$ cat config.mk
export PLATFORM = asap7
export DESIGN_NAME = fifo_nd_fwft
export DESIGN_NICKNAME = d
export VERILOG_FILES = /design/src/rtl/fifo_nd_fwft.sv
export SDC_FILE = /design/constraint.sdc
export NUM_CORES = 1
export LEC_CHECK = 0
export BUFFER_PORTS_ARGS = -buffer_cell BUFx2_ASAP7_75t_R
export CAP_MARGIN = 40
export CORE_MARGIN = 2.5
export CORE_UTILIZATION = 40
export CORNER = BC
export DETAILED_ROUTE_END_ITERATION = 16
export SLEW_MARGIN = 20
export SYNTH_ARGS = -nofsm -noshare
export SYNTH_HDL_FRONTEND = slang
export SYNTH_SLANG_ARGS = --single-unit
$ cat constraint.sdc
# times in ps, capacitances in fF
create_clock -name clk -period 290 [get_ports clk]
set_input_delay 29 -clock clk [delete_from_list [all_inputs] [get_ports clk]]
set_output_delay 29 -clock clk [all_outputs]
set_load 1 [all_outputs]
$ cat src/rtl/fifo_nd_fwft.sv
`default_nettype none
// ============================================================================
// Module      : fifo_nd_fwft
// Description : Synchronous first-word-fall-through FIFO backed by a
//               DEPTH-entry circular buffer. b_data always presents the head
//               entry. With BYPASS=1, an empty FIFO passes a_data straight
//               through to b in the same cycle.
//
// Ports       : clk           - clock, rising-edge active
//               rst           - synchronous active-high reset
//               flush         - synchronous discard of all stored entries
//               a_data/a_valid/a_ready - write side handshake
//               a_almost_full - registered occupancy >= AFULL_THRESH
//               b_data/b_valid/b_ready - read side handshake (FWFT)
//               count         - stored-entry occupancy
//               ovf_err       - sticky: write attempted while full
// Revision    : 1.0 - initial release
// ============================================================================
module fifo_nd_fwft #(
    parameter int WIDTH        = 64,
    parameter int DEPTH        = 4,
    parameter int AFULL_THRESH = 1,
    parameter int BYPASS       = 1
) (
    input  logic                       clk,
    input  logic                       rst,
    input  logic                       flush,
    input  logic [WIDTH-1:0]           a_data,
    input  logic                       a_valid,
    output logic                       a_ready,
    output logic                       a_almost_full,
    output logic [WIDTH-1:0]           b_data,
    output logic                       b_valid,
    input  logic                       b_ready,
    output logic [$clog2(DEPTH+1)-1:0] count,
    output logic                       ovf_err
);

    localparam int ADDR_W = $clog2(DEPTH);
    localparam int CNT_W  = $clog2(DEPTH + 1);

    localparam logic [CNT_W-1:0] c_full_cnt  = CNT_W'(DEPTH);
    localparam logic [CNT_W-1:0] c_afull_cnt = CNT_W'(AFULL_THRESH);
    localparam logic             c_bypass    = (BYPASS != 0);

    // Storage (not reset) and control state
    logic [WIDTH-1:0]  mem_q [DEPTH];
    logic [ADDR_W-1:0] rd_ptr_q, rd_ptr_d;
    logic [ADDR_W-1:0] wr_ptr_q, wr_ptr_d;
    logic [CNT_W-1:0]  count_q,  count_d;
    logic              ovf_err_q, ovf_err_d;

    logic w_empty;
    logic w_full;
    logic w_push;
    logic w_pop;
    logic w_pass;
    logic w_wr_en;
    logic w_rd_adv;

    // ------------------------------------------------------------------------
    // Handshake and datapath
    // ------------------------------------------------------------------------
    always_comb begin
        w_empty = (count_q == '0);
        w_full  = (count_q == c_full_cnt);

        a_ready = !w_full && !flush;
        b_valid = !flush && (!w_empty || (c_bypass && a_valid));
        b_data  = w_empty ? a_data : mem_q[rd_ptr_q];

        w_push  = a_valid && a_ready;
        w_pop   = b_valid && b_ready;

        // Pass-through: an empty FIFO hands the word directly to b and never
        // stores it. Only reachable with BYPASS=1, since b_valid is low on an
        // empty FIFO otherwise.
        w_pass   = w_empty && w_push && w_pop;
        w_wr_en  = w_push && !w_pass;
        w_rd_adv = w_pop && !w_empty;

        a_almost_full = (count_q >= c_afull_cnt);
        count         = count_q;
        ovf_err       = ovf_err_q;
    end

    // ------------------------------------------------------------------------
    // Next-state computation
    // ------------------------------------------------------------------------
    always_comb begin
        rd_ptr_d  = rd_ptr_q;
        wr_ptr_d  = wr_ptr_q;
        count_d   = count_q;
        ovf_err_d = ovf_err_q;

        if (rst) begin
            rd_ptr_d  = '0;
            wr_ptr_d  = '0;
            count_d   = '0;
            ovf_err_d = 1'b0;
        end else if (flush) begin
            // Flush empties storage but leaves the error flag visible
            rd_ptr_d = '0;
            wr_ptr_d = '0;
            count_d  = '0;
        end else begin
            // Pointers wrap DEPTH-1 -> 0 through natural overflow
            if (w_wr_en) begin
                wr_ptr_d = wr_ptr_q + ADDR_W'(1);
            end
            if (w_rd_adv) begin
                rd_ptr_d = rd_ptr_q + ADDR_W'(1);
            end
            case ({w_wr_en, w_rd_adv})
                2'b10:   count_d = count_q + CNT_W'(1);
                2'b01:   count_d = count_q - CNT_W'(1);
                default: count_d = count_q;
            endcase
            if (a_valid && w_full) begin
                ovf_err_d = 1'b1;
            end
        end
    end

    // ------------------------------------------------------------------------
    // State registers
    // ------------------------------------------------------------------------
    always_ff @(posedge clk) begin
        rd_ptr_q  <= rd_ptr_d;
        wr_ptr_q  <= wr_ptr_d;
        count_q   <= count_d;
        ovf_err_q <= ovf_err_d;
    end

    always_ff @(posedge clk) begin
        if (w_wr_en) begin
            mem_q[wr_ptr_q] <= a_data;
        end
    end

endmodule
`default_nettype wire

# Word level (Yosys, flattened, before mapping)

Memories as Yosys holds them, arrays and structs flattened. A register that Yosys moved wholly into a read port is not among the register bits.
Cells that the tools add are included.

Word-level logic and storage cells: 38
Register bits: 8
Memories kept: 1
Output and inout port bits: 71
Bits of input ports: 69
RAM bits: 256

Memory list:

| name  | depth | width | read ports | clocked after memory_dff | write ports | RTL line | RTL |
|---|---|---|---|---|---|---|---|
| mem_q | 4     | 64    | 1          | 1                        | 1           | 47       | `logic [WIDTH-1:0] mem_q [DEPTH];` |

Bitwise logic cells: 1
Muxes and demuxes: 6
Magnitude comparators: 1
Reduce and logical (&&, ||, !) cells: 18
Add/sub/neg operators: 4
Eq/ne operators: 3

Operators by type and width:

| operator                                                                            | count |
|---|---|
| 64-bit 2-to-1 mux                                                                   | 1 |
| 1-bit logical AND                                                                   | 9 |
| 3-bit one-hot mux with 2 select lines                                               | 1 |
| 2-bit by 1-bit adder with 2-bit output, second input constant                       | 2 |
| 1-bit logical NOT                                                                   | 4 |
| 2-bit 2-to-1 mux                                                                    | 2 |
| 3-bit by 1-bit adder with 3-bit output, second input constant                       | 1 |
| 3-bit == test, second input constant                                                | 1 |
| 3-bit by 1-bit greater-or-equal comparator with 1-bit output, second input constant | 1 |
| 3-bit logical NOT                                                                   | 1 |
| 3-bit by 1-bit subtractor with 3-bit output, second input constant                  | 1 |
| 2-bit by 1-bit == test with 1-bit output, second input constant                     | 1 |
| 2-bit == test, second input constant                                                | 1 |
| 1-bit 2-to-1 mux                                                                    | 2 |
| 2-bit AND reduction                                                                 | 1 |
| 2-bit nonzero test                                                                  | 1 |
| 2-bit OR reduction                                                                  | 1 |
| 1-bit logical OR                                                                    | 1 |
| 1-bit NOT                                                                           | 1 |

# Logic depth before layout (Yosys ltp)

Gate-level depths: netlist of the first run.

Depth in word-level cells: 10
Gate-level depth with buffers: 7
Mapped depth without buffers: 4

# Least setup slack after synthesis of the first run

Ideal clock, no wire load.

Path kind: reg2out
Start: register with a tool-made name
End: output b_data[54]
Stages on the path, launching flop included: 8
Required time: 261.0 ps
Buffers on the path: 3
Arrival time: 160.4 ps
Slack: 100.6 ps
Cells stage by stage: DFFHQNx1 -> BUFx2 -> BUFx2 -> BUFx3 -> NAND2x1 -> OA211x2 -> OR3x1 -> OA21x2

RTL lines:

| element          | RTL line | RTL |
|---|---|---|
| end: declaration | 32       | `output logic [WIDTH-1:0] b_data,` |

# Worst setup path in the final report of the first run

Start: register count_q[0] (netlist: count[0])
End: memory mem_q[1][55]

Word-level cells in the longest chain between the ends: 10
Elaborated cells on any way between the ends: 15
Classes of those cells: eq/ne: 1; mux: 2; reduce/logical: 12

RTL lines:

| element                                               | RTL line | RTL |
|---|---|---|
| start: declaration                                    | 50       | `logic [CNT_W-1:0] count_q, count_d;` |
| start signal: assignment                              | 131      | `count_q <= count_d;` |
| 3-bit == test or 3-bit logical NOT (tied branches)    | 66, 65   |  |
| 1-bit logical NOT, on equally long branches           | 68, 69   |  |
| 1-bit logical AND or 1-bit logical OR (tied branches) | 68, 69   |  |
| 1-bit logical AND, on equally long branches           | 72, 69   |  |
| 1-bit logical AND, on equally long branches           | 78, 73   |  |
| 1-bit logical AND                                     | 78       | `w_pass = w_empty && w_push && w_pop;` |
| 1-bit logical NOT                                     | 79       | `w_wr_en = w_push && !w_pass;` |
| 1-bit logical AND (*)                                 | 79       |  |
| 1-bit 2-to-1 mux (*)                                  | 136      | `if (w_wr_en) begin` |
| 1-bit 2-to-1 mux (not written as such) (*)            | 137      | `mem_q[wr_ptr_q] <= a_data;` |
| end: declaration                                      | 47       |  |

Every way passes the cells marked *; elsewhere a longest branch is shown, timed or not.

==> metrics, run 1 <==
largest area contributor in the netlist DFFHQNx1; Mapped Nets 1712; cell area power density 14900 mW/mm2; Mapped Avg Cell Area 0.121 um2; Setup-failing EPs final 65; worst-margin pin slew 339 ps; largest net degree at the start of global routing 185; vias in the first global route 13.9k; Synth async-reset ratio 0%; drc violations 0; clock root cell BUFx8; initial core utilization 40.9%; gr usage total 8.07%; n_diodes 0; H-tree Lvls 1; Clk pin slew, worst setup/hold paths 14 ps; Netlist cell types 27; max-slew violation count 32; fin cells 1953; status finished with violations; ranking of synthesized cells by area DFFHQNx1, AND4x1, AO21x2, OA211x2, INVx1; Primary FF master, synth DFFHQNx1; RSZ-0062 raised after global routing yes; post-layout util 45.2%; sequential-to-total area share from yosys stat 39.1%; clock latency on the worst-skew pair 65 ps; total grt overflow 0; normalized max-slew margin -5.78%; DIE AREA 744 um2; Max clock buf depth 3; area grow syn2layout 10.6%; Yosys warning count 1; Worst Path Required 345 ps; Max rail drop VDD 5430 uV; critical path type flop to flop; placer congestion estimate 0.534; via count 15.5k; HP Class input pin to flop; post-synthesis cell area 198 um2; worst hold slack 1.69 ps; Die H 27.3 um; share of layout cells above drive strength 1 40.0%; Period minus WS final 320 ps; global-route wire length before repair 7810 um; total clock sinks 266; Worst setup EP type flop; Hold Vio Cnt, Final 0; Ports 140; DR iter-0 viols 425; Detailed Route WL 5210 um; Fmax achieved 3.12 GHz; setup ws final -30.0 ps; failing checks slew limit, setup timing; Startpoint Class flop; core area 485 um2; Max Fanout on Critical Path 184; row cnt 81; most common cell in the netlist INVx1; Max-cap violations 0; Worst EP arrival 375 ps; Die Width 27.3 um; DP Wirelength 2870 um; Yosys reg bits 266; Synth top area share 39.1%; first-pass iteration count of the detailed router 4; wire per inst 2.67 um; number of buffers added on ports 139; total instance count after detailed placement 1812; Hold Path Depth 4; number of CTS-inserted buffers 16; pre-CTS setup slack 46.0 ps; CTS tree done; post-route ant nets 0; commonest cells in the netlist INVx1, DFFHQNx1, AND4x1; Layout Nets 1850; P_leak 145 nW; final cycle utilization of the critical path 110%; R2R cell count 5; Clock Skews 6.24 ps; cells after synthesis 1643; mean number of vias per cell 7.96
layout make-up:
| type | instances | area [um2] |
|---|---|---|
| fillers | 2503 | 266 |
| multi-input cells | 942 | 95.3 |
| flip-flops and latches | 266 | 77.6 |
| repair buffers | 288 | 23.8 |
| inverters | 267 | 11.7 |
| clock buffers | 27 | 6.08 |
| well taps | 162 | 4.72 |
| clock inverters | 1 | 0.0729 |
state kept, by name (all words and copies together) (netlist names), named ones only:
name,flops
count,3
mem_q,256
ovf_err,1
rd_ptr_q,2
wr_ptr_q,2
cells in the final DEF, fill, tap and decap left out, types with 67 or more instances in the layout:
cell      count
AND4x1      257
OA211x2     129
INVx1       266
AO21x1       76
BUFx2       255
OR3x1        67
AO21x2      179
DFFHQNx1    263
OA21x2       71
NAND2x1     130
through the flow:
stage                     area (um2)  power, W  TNS [ps]
after global placement           204   0.00221         0
after global routing             219   0.00334     -50.2
after floorplan                  198   0.00210         0
after detailed placement         204   0.00221         0
final                            219   0.00327     -1302
after CTS                        219   0.00328         0
kinds of logic (layout without fill, tap and decap cells):
kind of cell / Yosys count / count (layout) / synth area share [%]
simple gates: 478 / 478 / 23.4
compound gates: 463 / 463 / 24.5
buf+inv: 435 / 583 / 12.9
flops: 266 / 266 / 39.1
xor+xnor: 1 / 1 / 0.0809
layer usage:
metal | track usage, % | wire (um) | up-vias
M1 | - | - | 5967
M2 | 19.9 | 2150 | 8532
M3 | 15.6 | 2380 | 928
M4 | 2.15 | 527 | 116
M5 | 1.58 | 146 | 0
M6 | 0 | 0 | 0
M7 | 0 | 0 | -
timing repair:
item | CTS | global route
hold buffers | 108 | 3
endpoints found under the hold margin | 263 | 4
endpoints found under the setup margin | 56 | 54
pin swaps | 0 | 0
gates resized for setup | 3 | 14
setup buffers | 2 | 0
report_power, final:
group	switching (W)	leakage [nW]	internal, W	total (W)
clock	0.000503	5.87	0.000566	0.00107
sequential	0.0000597	43.4	0.00156	0.00162
combinational	0.000254	95.7	0.000325	0.000579
path summary, 6_finish.rpt:
kind         slack, ps                     end                    from
max                -30  mem_q[1][55]$_DFFE_PP_   count[0]$_SDFFE_PP0P_
min                  2  mem_q[3][39]$_DFFE_PP_              a_data[39]
max reg2reg        -30  mem_q[1][55]$_DFFE_PP_   count[0]$_SDFFE_PP0P_
min reg2reg         38  mem_q[2][20]$_DFFE_PP_  mem_q[2][20]$_DFFE_PP_
worst max-delay path, stage by stage, from the launching register on:
cell and delay (ps):
DFFHQNx2 56, NAND2x2 18, AO21x2 35, BUFx24 34, AND4x1 43, AO21x2 13
No activity file was read; power rests on OpenSTA's default activity.
==> run 2: changes to the inputs <==
- CELL_PAD_IN_SITES_DETAIL_PLACEMENT: default -> 0
- CELL_PAD_IN_SITES_GLOBAL_PLACEMENT: default -> 1
- PLACE_DENSITY_LB_ADDON: default -> 0.1
==> run 2 against run 1 <==
  * The flow finishes with violations (setup timing)
  * Via count rose by 2.1%
  * Worst setup slack gained 28 ps
  * Global-route usage rose by 0.31 points
  * Register-to-register slack better by 77 ps
  * Final area up 3.9%
  * First-iteration DRC count fell by 14%
  * Critical path depth rose by 1
  * Wire length grew 5.4%
  * Worst hold slack better by 0.70 ps
  * Die area is the same
  * Critical path type is now flop to output port
==> metrics, run 2 (synthesis gave the netlist of run 1 again) <==
status finished with violations; failing checks setup timing; via count 15.9k (+2.1%); total grt overflow 0 (unchanged); CTS tree done; RSZ-0062 raised after global routing yes; Die H 27.3 um (unchanged); CP top delay family flip-flops; P_leak 156 nW (+7.9%); Max rail drop VDD 5910 uV (+8.8%); Startpoint Class flop; critical path type flop to output port; commonest cells after routing, fill and taps aside BUFx2, INVx1, DFFHQNx1, AND4x1, AO21x2; Die Width 27.3 um (unchanged); Detailed Route WL 5490 um (+5.4%); DR iter-0 viols 366 (-14%); gr usage total 8.38% (+0.31 points); Clk pin slew, worst setup/hold paths 14 ps (about the same); global-route wire length before repair 8070 um (+3.3%); Layout Nets 1920 (+3.8%); DP Wirelength 3070 um (+7.2%); mean number of vias per cell 7.84 (-1.5%); vias in the first global route 14.0k (+0.83%); H-tree Lvls 1 (unchanged); Max clock buf depth 3 (unchanged); Buf/Inv on CP 3 (+2); number of buffers added on ports 139 (unchanged); Fin Setup TNS -6.27 ps (+1296 ps); drc violations 0 (unchanged); n_diodes 0 (unchanged); Fmax achieved 3.42 GHz (+9.5%); total clock sinks 266 (unchanged); slowest CP cell DFFHQNx3; first-pass iteration count of the detailed router 4 (unchanged); crit-path cells BUFx6f -> BUFx12f -> OA211x2 -> OR3x1 -> OA21x2 -> BUFx2; HP Class input pin to flop; clock root cell BUFx8; row cnt 81 (unchanged); core area 485 um2 (unchanged); wire per inst 2.71 um (+1.7%); clock latency on the worst-skew pair 68 ps (+3 ps); area grow syn2layout 14.9%; number of CTS-inserted buffers 17 (+1); Period minus WS final 292 ps (-27.7 ps); fin cells 2024 (+3.6%); largest register by flop count mem_q; max reg flops 256 (unchanged); final cycle utilization of the critical path 101% (-9.6 points); Worst EP arrival 263 ps (-112 ps); max-slew violation count 0 (-100%); Worst setup EP type output port; commonest non-fill, non-tap cell in the layout BUFx2; setup ws final -2.28 ps (+27.7 ps); post-route ant nets 0 (unchanged); worst-margin pin slew 127 ps (-212 ps); Hold Vio Cnt, Final 0 (unchanged); largest net degree at the start of global routing 78 (-58%); Worst Path Required 261 ps (-84 ps); Ports 140 (unchanged); placer congestion estimate 0.522 (-2.2%); Largest stage delay, worst path 51 ps (-5 ps); total instance count after detailed placement 1830 (+0.99%); Setup-failing EPs final 4 (-94%); Max-cap violations 0 (unchanged); share of layout cells above drive strength 1 42.5% (+2.5 points); Clock Skews 7.12 ps (+0.871 ps); normalized max-slew margin 60.4% (+66 points); Max Fanout on Critical Path 48 (-74%); cell area power density 14900 mW/mm2 (+0.19%); DIE AREA 744 um2 (unchanged); initial core utilization 40.9% (unchanged)
==> run 2: report_power, final <==
part           internal [W]  leakage, nW  total, W  switching [W]
Sequential          0.00156         43.4   0.00162      0.0000596
Combinational      0.000340          106  0.000598       0.000258
Clock              0.000638         6.87   0.00119       0.000548
Total               0.00254          156   0.00341       0.000866
==> run 2: timing repair <==
item / in CTS / in global routing
setup buffers: 7 / 3
hold endpoints to repair: 266 / 20
pin swaps: 0 / 26
endpoints found under the setup margin: 66 / 57
resized for setup: 19 / 42
hold buffers: 137 / 9
gates cloned: 1 / 8
==> run 2: layout make-up <==
| cell class | count | area, um2 |
|---|---|---|
| clock buffer | 24 | 6.42 |
| clock inverter | 6 | 0.816 |
| fill | 2629 | 258 |
| inverter | 267 | 11.7 |
| multi-input combinational | 942 | 95.6 |
| sequential | 266 | 77.6 |
| tap | 162 | 4.72 |
| timing repair buffer | 357 | 31.0 |
==> run 2: final timing paths <==
kind | startpoint | endpoint | slack (ps) | cells past startpoint
worst max-delay path | flop | b_data[33] | -2 | 6
worst min-delay path | a_data[20] | mem_q[3][20]$_DFFE_PP_ | 2 | 4
worst max register to register | count[0]$_SDFFE_PP0P_ | mem_q[1][24]$_DFFE_PP_ | 47 | 7
worst min register to register | mem_q[0][20]$_DFFE_PP_ | mem_q[0][20]$_DFFE_PP_ | 38 | 1
==> run 2: through the flow <==
step                      util (%)  cell area [um2]  setup WS (ps)  hold WS [ps]  power (W)
after global routing          46.9              228          -4.82        0.0136    0.00349
after CTS                     46.3              225          0.413        0.0476    0.00341
after detailed placement      42.4              206           41.1          37.8    0.00221
after global placement        42.3              205           45.1          36.8    0.00221
final                         46.9              228          -2.28          2.39    0.00341
after floorplan                  -              198            101          34.7    0.00210
==> run 2: worst register-to-register path, delay by kind of cell (launching register included) <==
family	cells	stage delay [ps]
buffers and inverters	3	70
and+or+nand+nor	2	69
AOI/OAI and AO/OA	2	49
DFF	1	44
==> run 2: per-layer routing <==
| metal | wire (um) | track usage [%] | vias up |
|---|---|---|---|
| M2 | 2380 | 21.2 | 8874 |
| M1 | - | - | 6108 |
| M6 | 0 | 0 | 0 |
| M3 | 2500 | 16.1 | 782 |
| M4 | 475 | 1.99 | 103 |
| M7 | 0 | 0 | - |
| M5 | 130 | 1.42 | 0 |
==> run 3: changes to the inputs <==
==> constraint.sdc (replaced) <==
# times in ps, capacitances in fF
create_clock -name clk -period 290 [get_ports clk]
set_input_delay 58 -clock clk [delete_from_list [all_inputs] [get_ports clk]]
set_output_delay 58 -clock clk [all_outputs]
set_load 1 [all_outputs]
==> run 3 against run 2 <==
  * The run still ends with setup timing unresolved
  * Critical endpoint is now b_data[11]
  * Final area shrank 5.0%
  * Worst setup slack got worse by 26 ps
  * Global-route usage fell by 0.14 points
  * Highest routed layer unchanged
  * First-iteration DRC count up 23%
  * Power fell by 3.0%
  * Sequential cell count is the same
  * Critical path depth stayed put
  * Count of clock-buffer cells in the layout grew 1
  * Clock skew decreased by 0.64 ps
  * Clock power down 6%
  * Die area stayed put
  * Utilization decreased by 2.4 points
==> metrics, run 3 (synthesis gave the netlist of run 1 again) <==
status finished with violations; worst-margin pin slew 138 ps (+11.0 ps); commonest cells after routing, fill and taps aside INVx1, DFFHQNx1, AND4x1, AO21x2, NAND2x1; grt M4 use 2.42% (+0.43 points); n_diodes 0 (unchanged); H-tree Lvls 1 (unchanged); Detailed Route WL 5340 um (-2.7%); Post-DP Area 206 um2 (+0.14%); critical path type flop to output port; failing checks setup timing; first-pass iteration count of the detailed router 4 (unchanged); DP Wirelength 3040 um (-0.97%); slowest CP cell DFFHQNx3; Worst Path Required 232 ps (-29 ps); vias in the first global route 13.5k (-3.5%); row cnt 81 (unchanged); P_leak 149 nW (-4.5%); commonest non-fill, non-tap cell in the layout INVx1; GRT M3 Usage 15.8% (-0.26 points); max-slew violation count 0 (unchanged); DIE AREA 744 um2 (unchanged); clock root cell BUFx8; via count 15.1k (-5.0%); Post-CTS Hold Fix Bufs 0 (-100%); CTS tree done; total instance count after detailed placement 1828 (-0.11%); Startpoint Class flop; Largest stage delay, worst path 53 ps (+2 ps); Worst EP arrival 260 ps (-3 ps); wire per inst 2.86 um (+5.4%); GRT busiest layer M2; global-route wire length before repair 7850 um (-2.7%); Ports 140 (unchanged); Buf/Inv on CP 3 (unchanged); drc violations 0 (unchanged); CP top delay family buffers and inverters; pre-CTS setup slack 38.2 ps (-2.82 ps); Max clock buf depth 3 (unchanged); cell area power density 15300 mW/mm2 (+2.2%); area grow syn2layout 9.09%; DR iter-0 viols 452 (+23%); total clock sinks 266 (unchanged); Layout Nets 1766 (-8.0%); clock latency on the worst-skew pair 66 ps (-2 ps); fin cells 1869 (-7.7%); Clock Skews 6.48 ps (-0.638 ps); Fmax achieved 3.14 GHz (-8.1%); core area 485 um2 (unchanged); Setup-failing EPs final 64 (+60); number of buffers added on ports 139 (unchanged); Worst setup EP type output port; design area 216 um2 (-5.0%); mean number of vias per cell 8.07 (+2.9%); final cycle utilization of the critical path 110% (+8.9 points); Global Route M2 Usage 20.3% (-0.86 points); Die H 27.3 um (unchanged); Period minus WS final 318 ps (+25.8 ps); Clk pin slew, worst setup/hold paths 16 ps (+2 ps); placer congestion estimate 0.522 (about the same); crit-path cells BUFx3 -> BUFx6f -> OA211x2 -> OR3x1 -> OA21x2 -> BUFx2; HP Class input pin to flop; Hold Vio Cnt, Final 0 (unchanged); Fin Setup TNS -1296 ps (-1290 ps); max reg flops 256 (unchanged); share of layout cells above drive strength 1 37.1% (-5.5 points); RSZ-0062 raised after global routing yes; largest net degree at the start of global routing 76 (-2.6%); Max Fanout on Critical Path 28 (-42%); largest register by flop count mem_q; normalized max-slew margin 56.9% (-3.4 points); initial core utilization 40.9% (unchanged); setup ws final -28.0 ps (-25.8 ps); Final Power 0.00330 W (-3.0%); Max-cap violations 0 (unchanged); Max rail drop VDD 4650 uV (-21%); total grt overflow 0 (unchanged); post-route ant nets 0 (unchanged); number of CTS-inserted buffers 16 (-1); gr usage total 8.24% (-0.14 points); Die Width 27.3 um (unchanged)
[run 3: worst paths after layout]
| check | startpoint | end | slack [ps] | depth (start not counted) |
|---|---|---|---|---|
| setup reg to reg | count[0]$_SDFFE_PP0P_ | mem_q[2][32]$_DFFE_PP_ | 63 | 6 |
| hold reg to reg | mem_q[0][20]$_DFFE_PP_ | mem_q[0][20]$_DFFE_PP_ | 37 | 1 |
| hold / removal | rst | ovf_err$_SDFFE_PP0P_ | 10 | 3 |
| setup / recovery | flop | b_data[11] | -28 | 6 |
[run 3: routing by layer]
metal	vias to the layer above	wire length, um
M3	765	2440
M2	8395	2270
M5	0	156
M1	5800	-
M7	-	0
M6	0	0
M4	121	481
[run 3: worst min-delay path, cell delays in order]
cell and delay, ps:
BUFx2 11, INVx1 6, OA21x2 12
[run 3: where the power goes]
part | total (W) | leakage (nW) | switching [W] | internal [W]
Clock | 0.00112 | 6.37 | 0.000515 | 0.000607
Sequential | 0.00162 | 43.3 | 0.0000604 | 0.00156
Combinational | 0.000559 | 99.5 | 0.000246 | 0.000313
[run 3: per-stage QoR]
stage	util [%]	hold WS (ps)
after detailed placement	42.4	37.2
after CTS	44.4	5.74
after global routing	44.6	6.02
after floorplan	-	35.5
final	44.6	9.56
after global placement	42.4	37.4
[run 3: timing repair]
item	in CTS	in global routing
setup buffers	3	2
pin swaps	11	3
cloned	6	2
endpoints found under the setup margin	64	64
hold endpoints to repair	0	0
gates resized for setup	48	16
[run 3: layout make-up]
cell class	instances	area, um2
flip-flops and latches	266	77.6
multi-input cells	942	95.3
clock inverters	3	0.248
clock buffers	25	6.34
fillers	2501	269
well taps	162	4.72
repair buffers	204	20.4
inverters	267	11.7
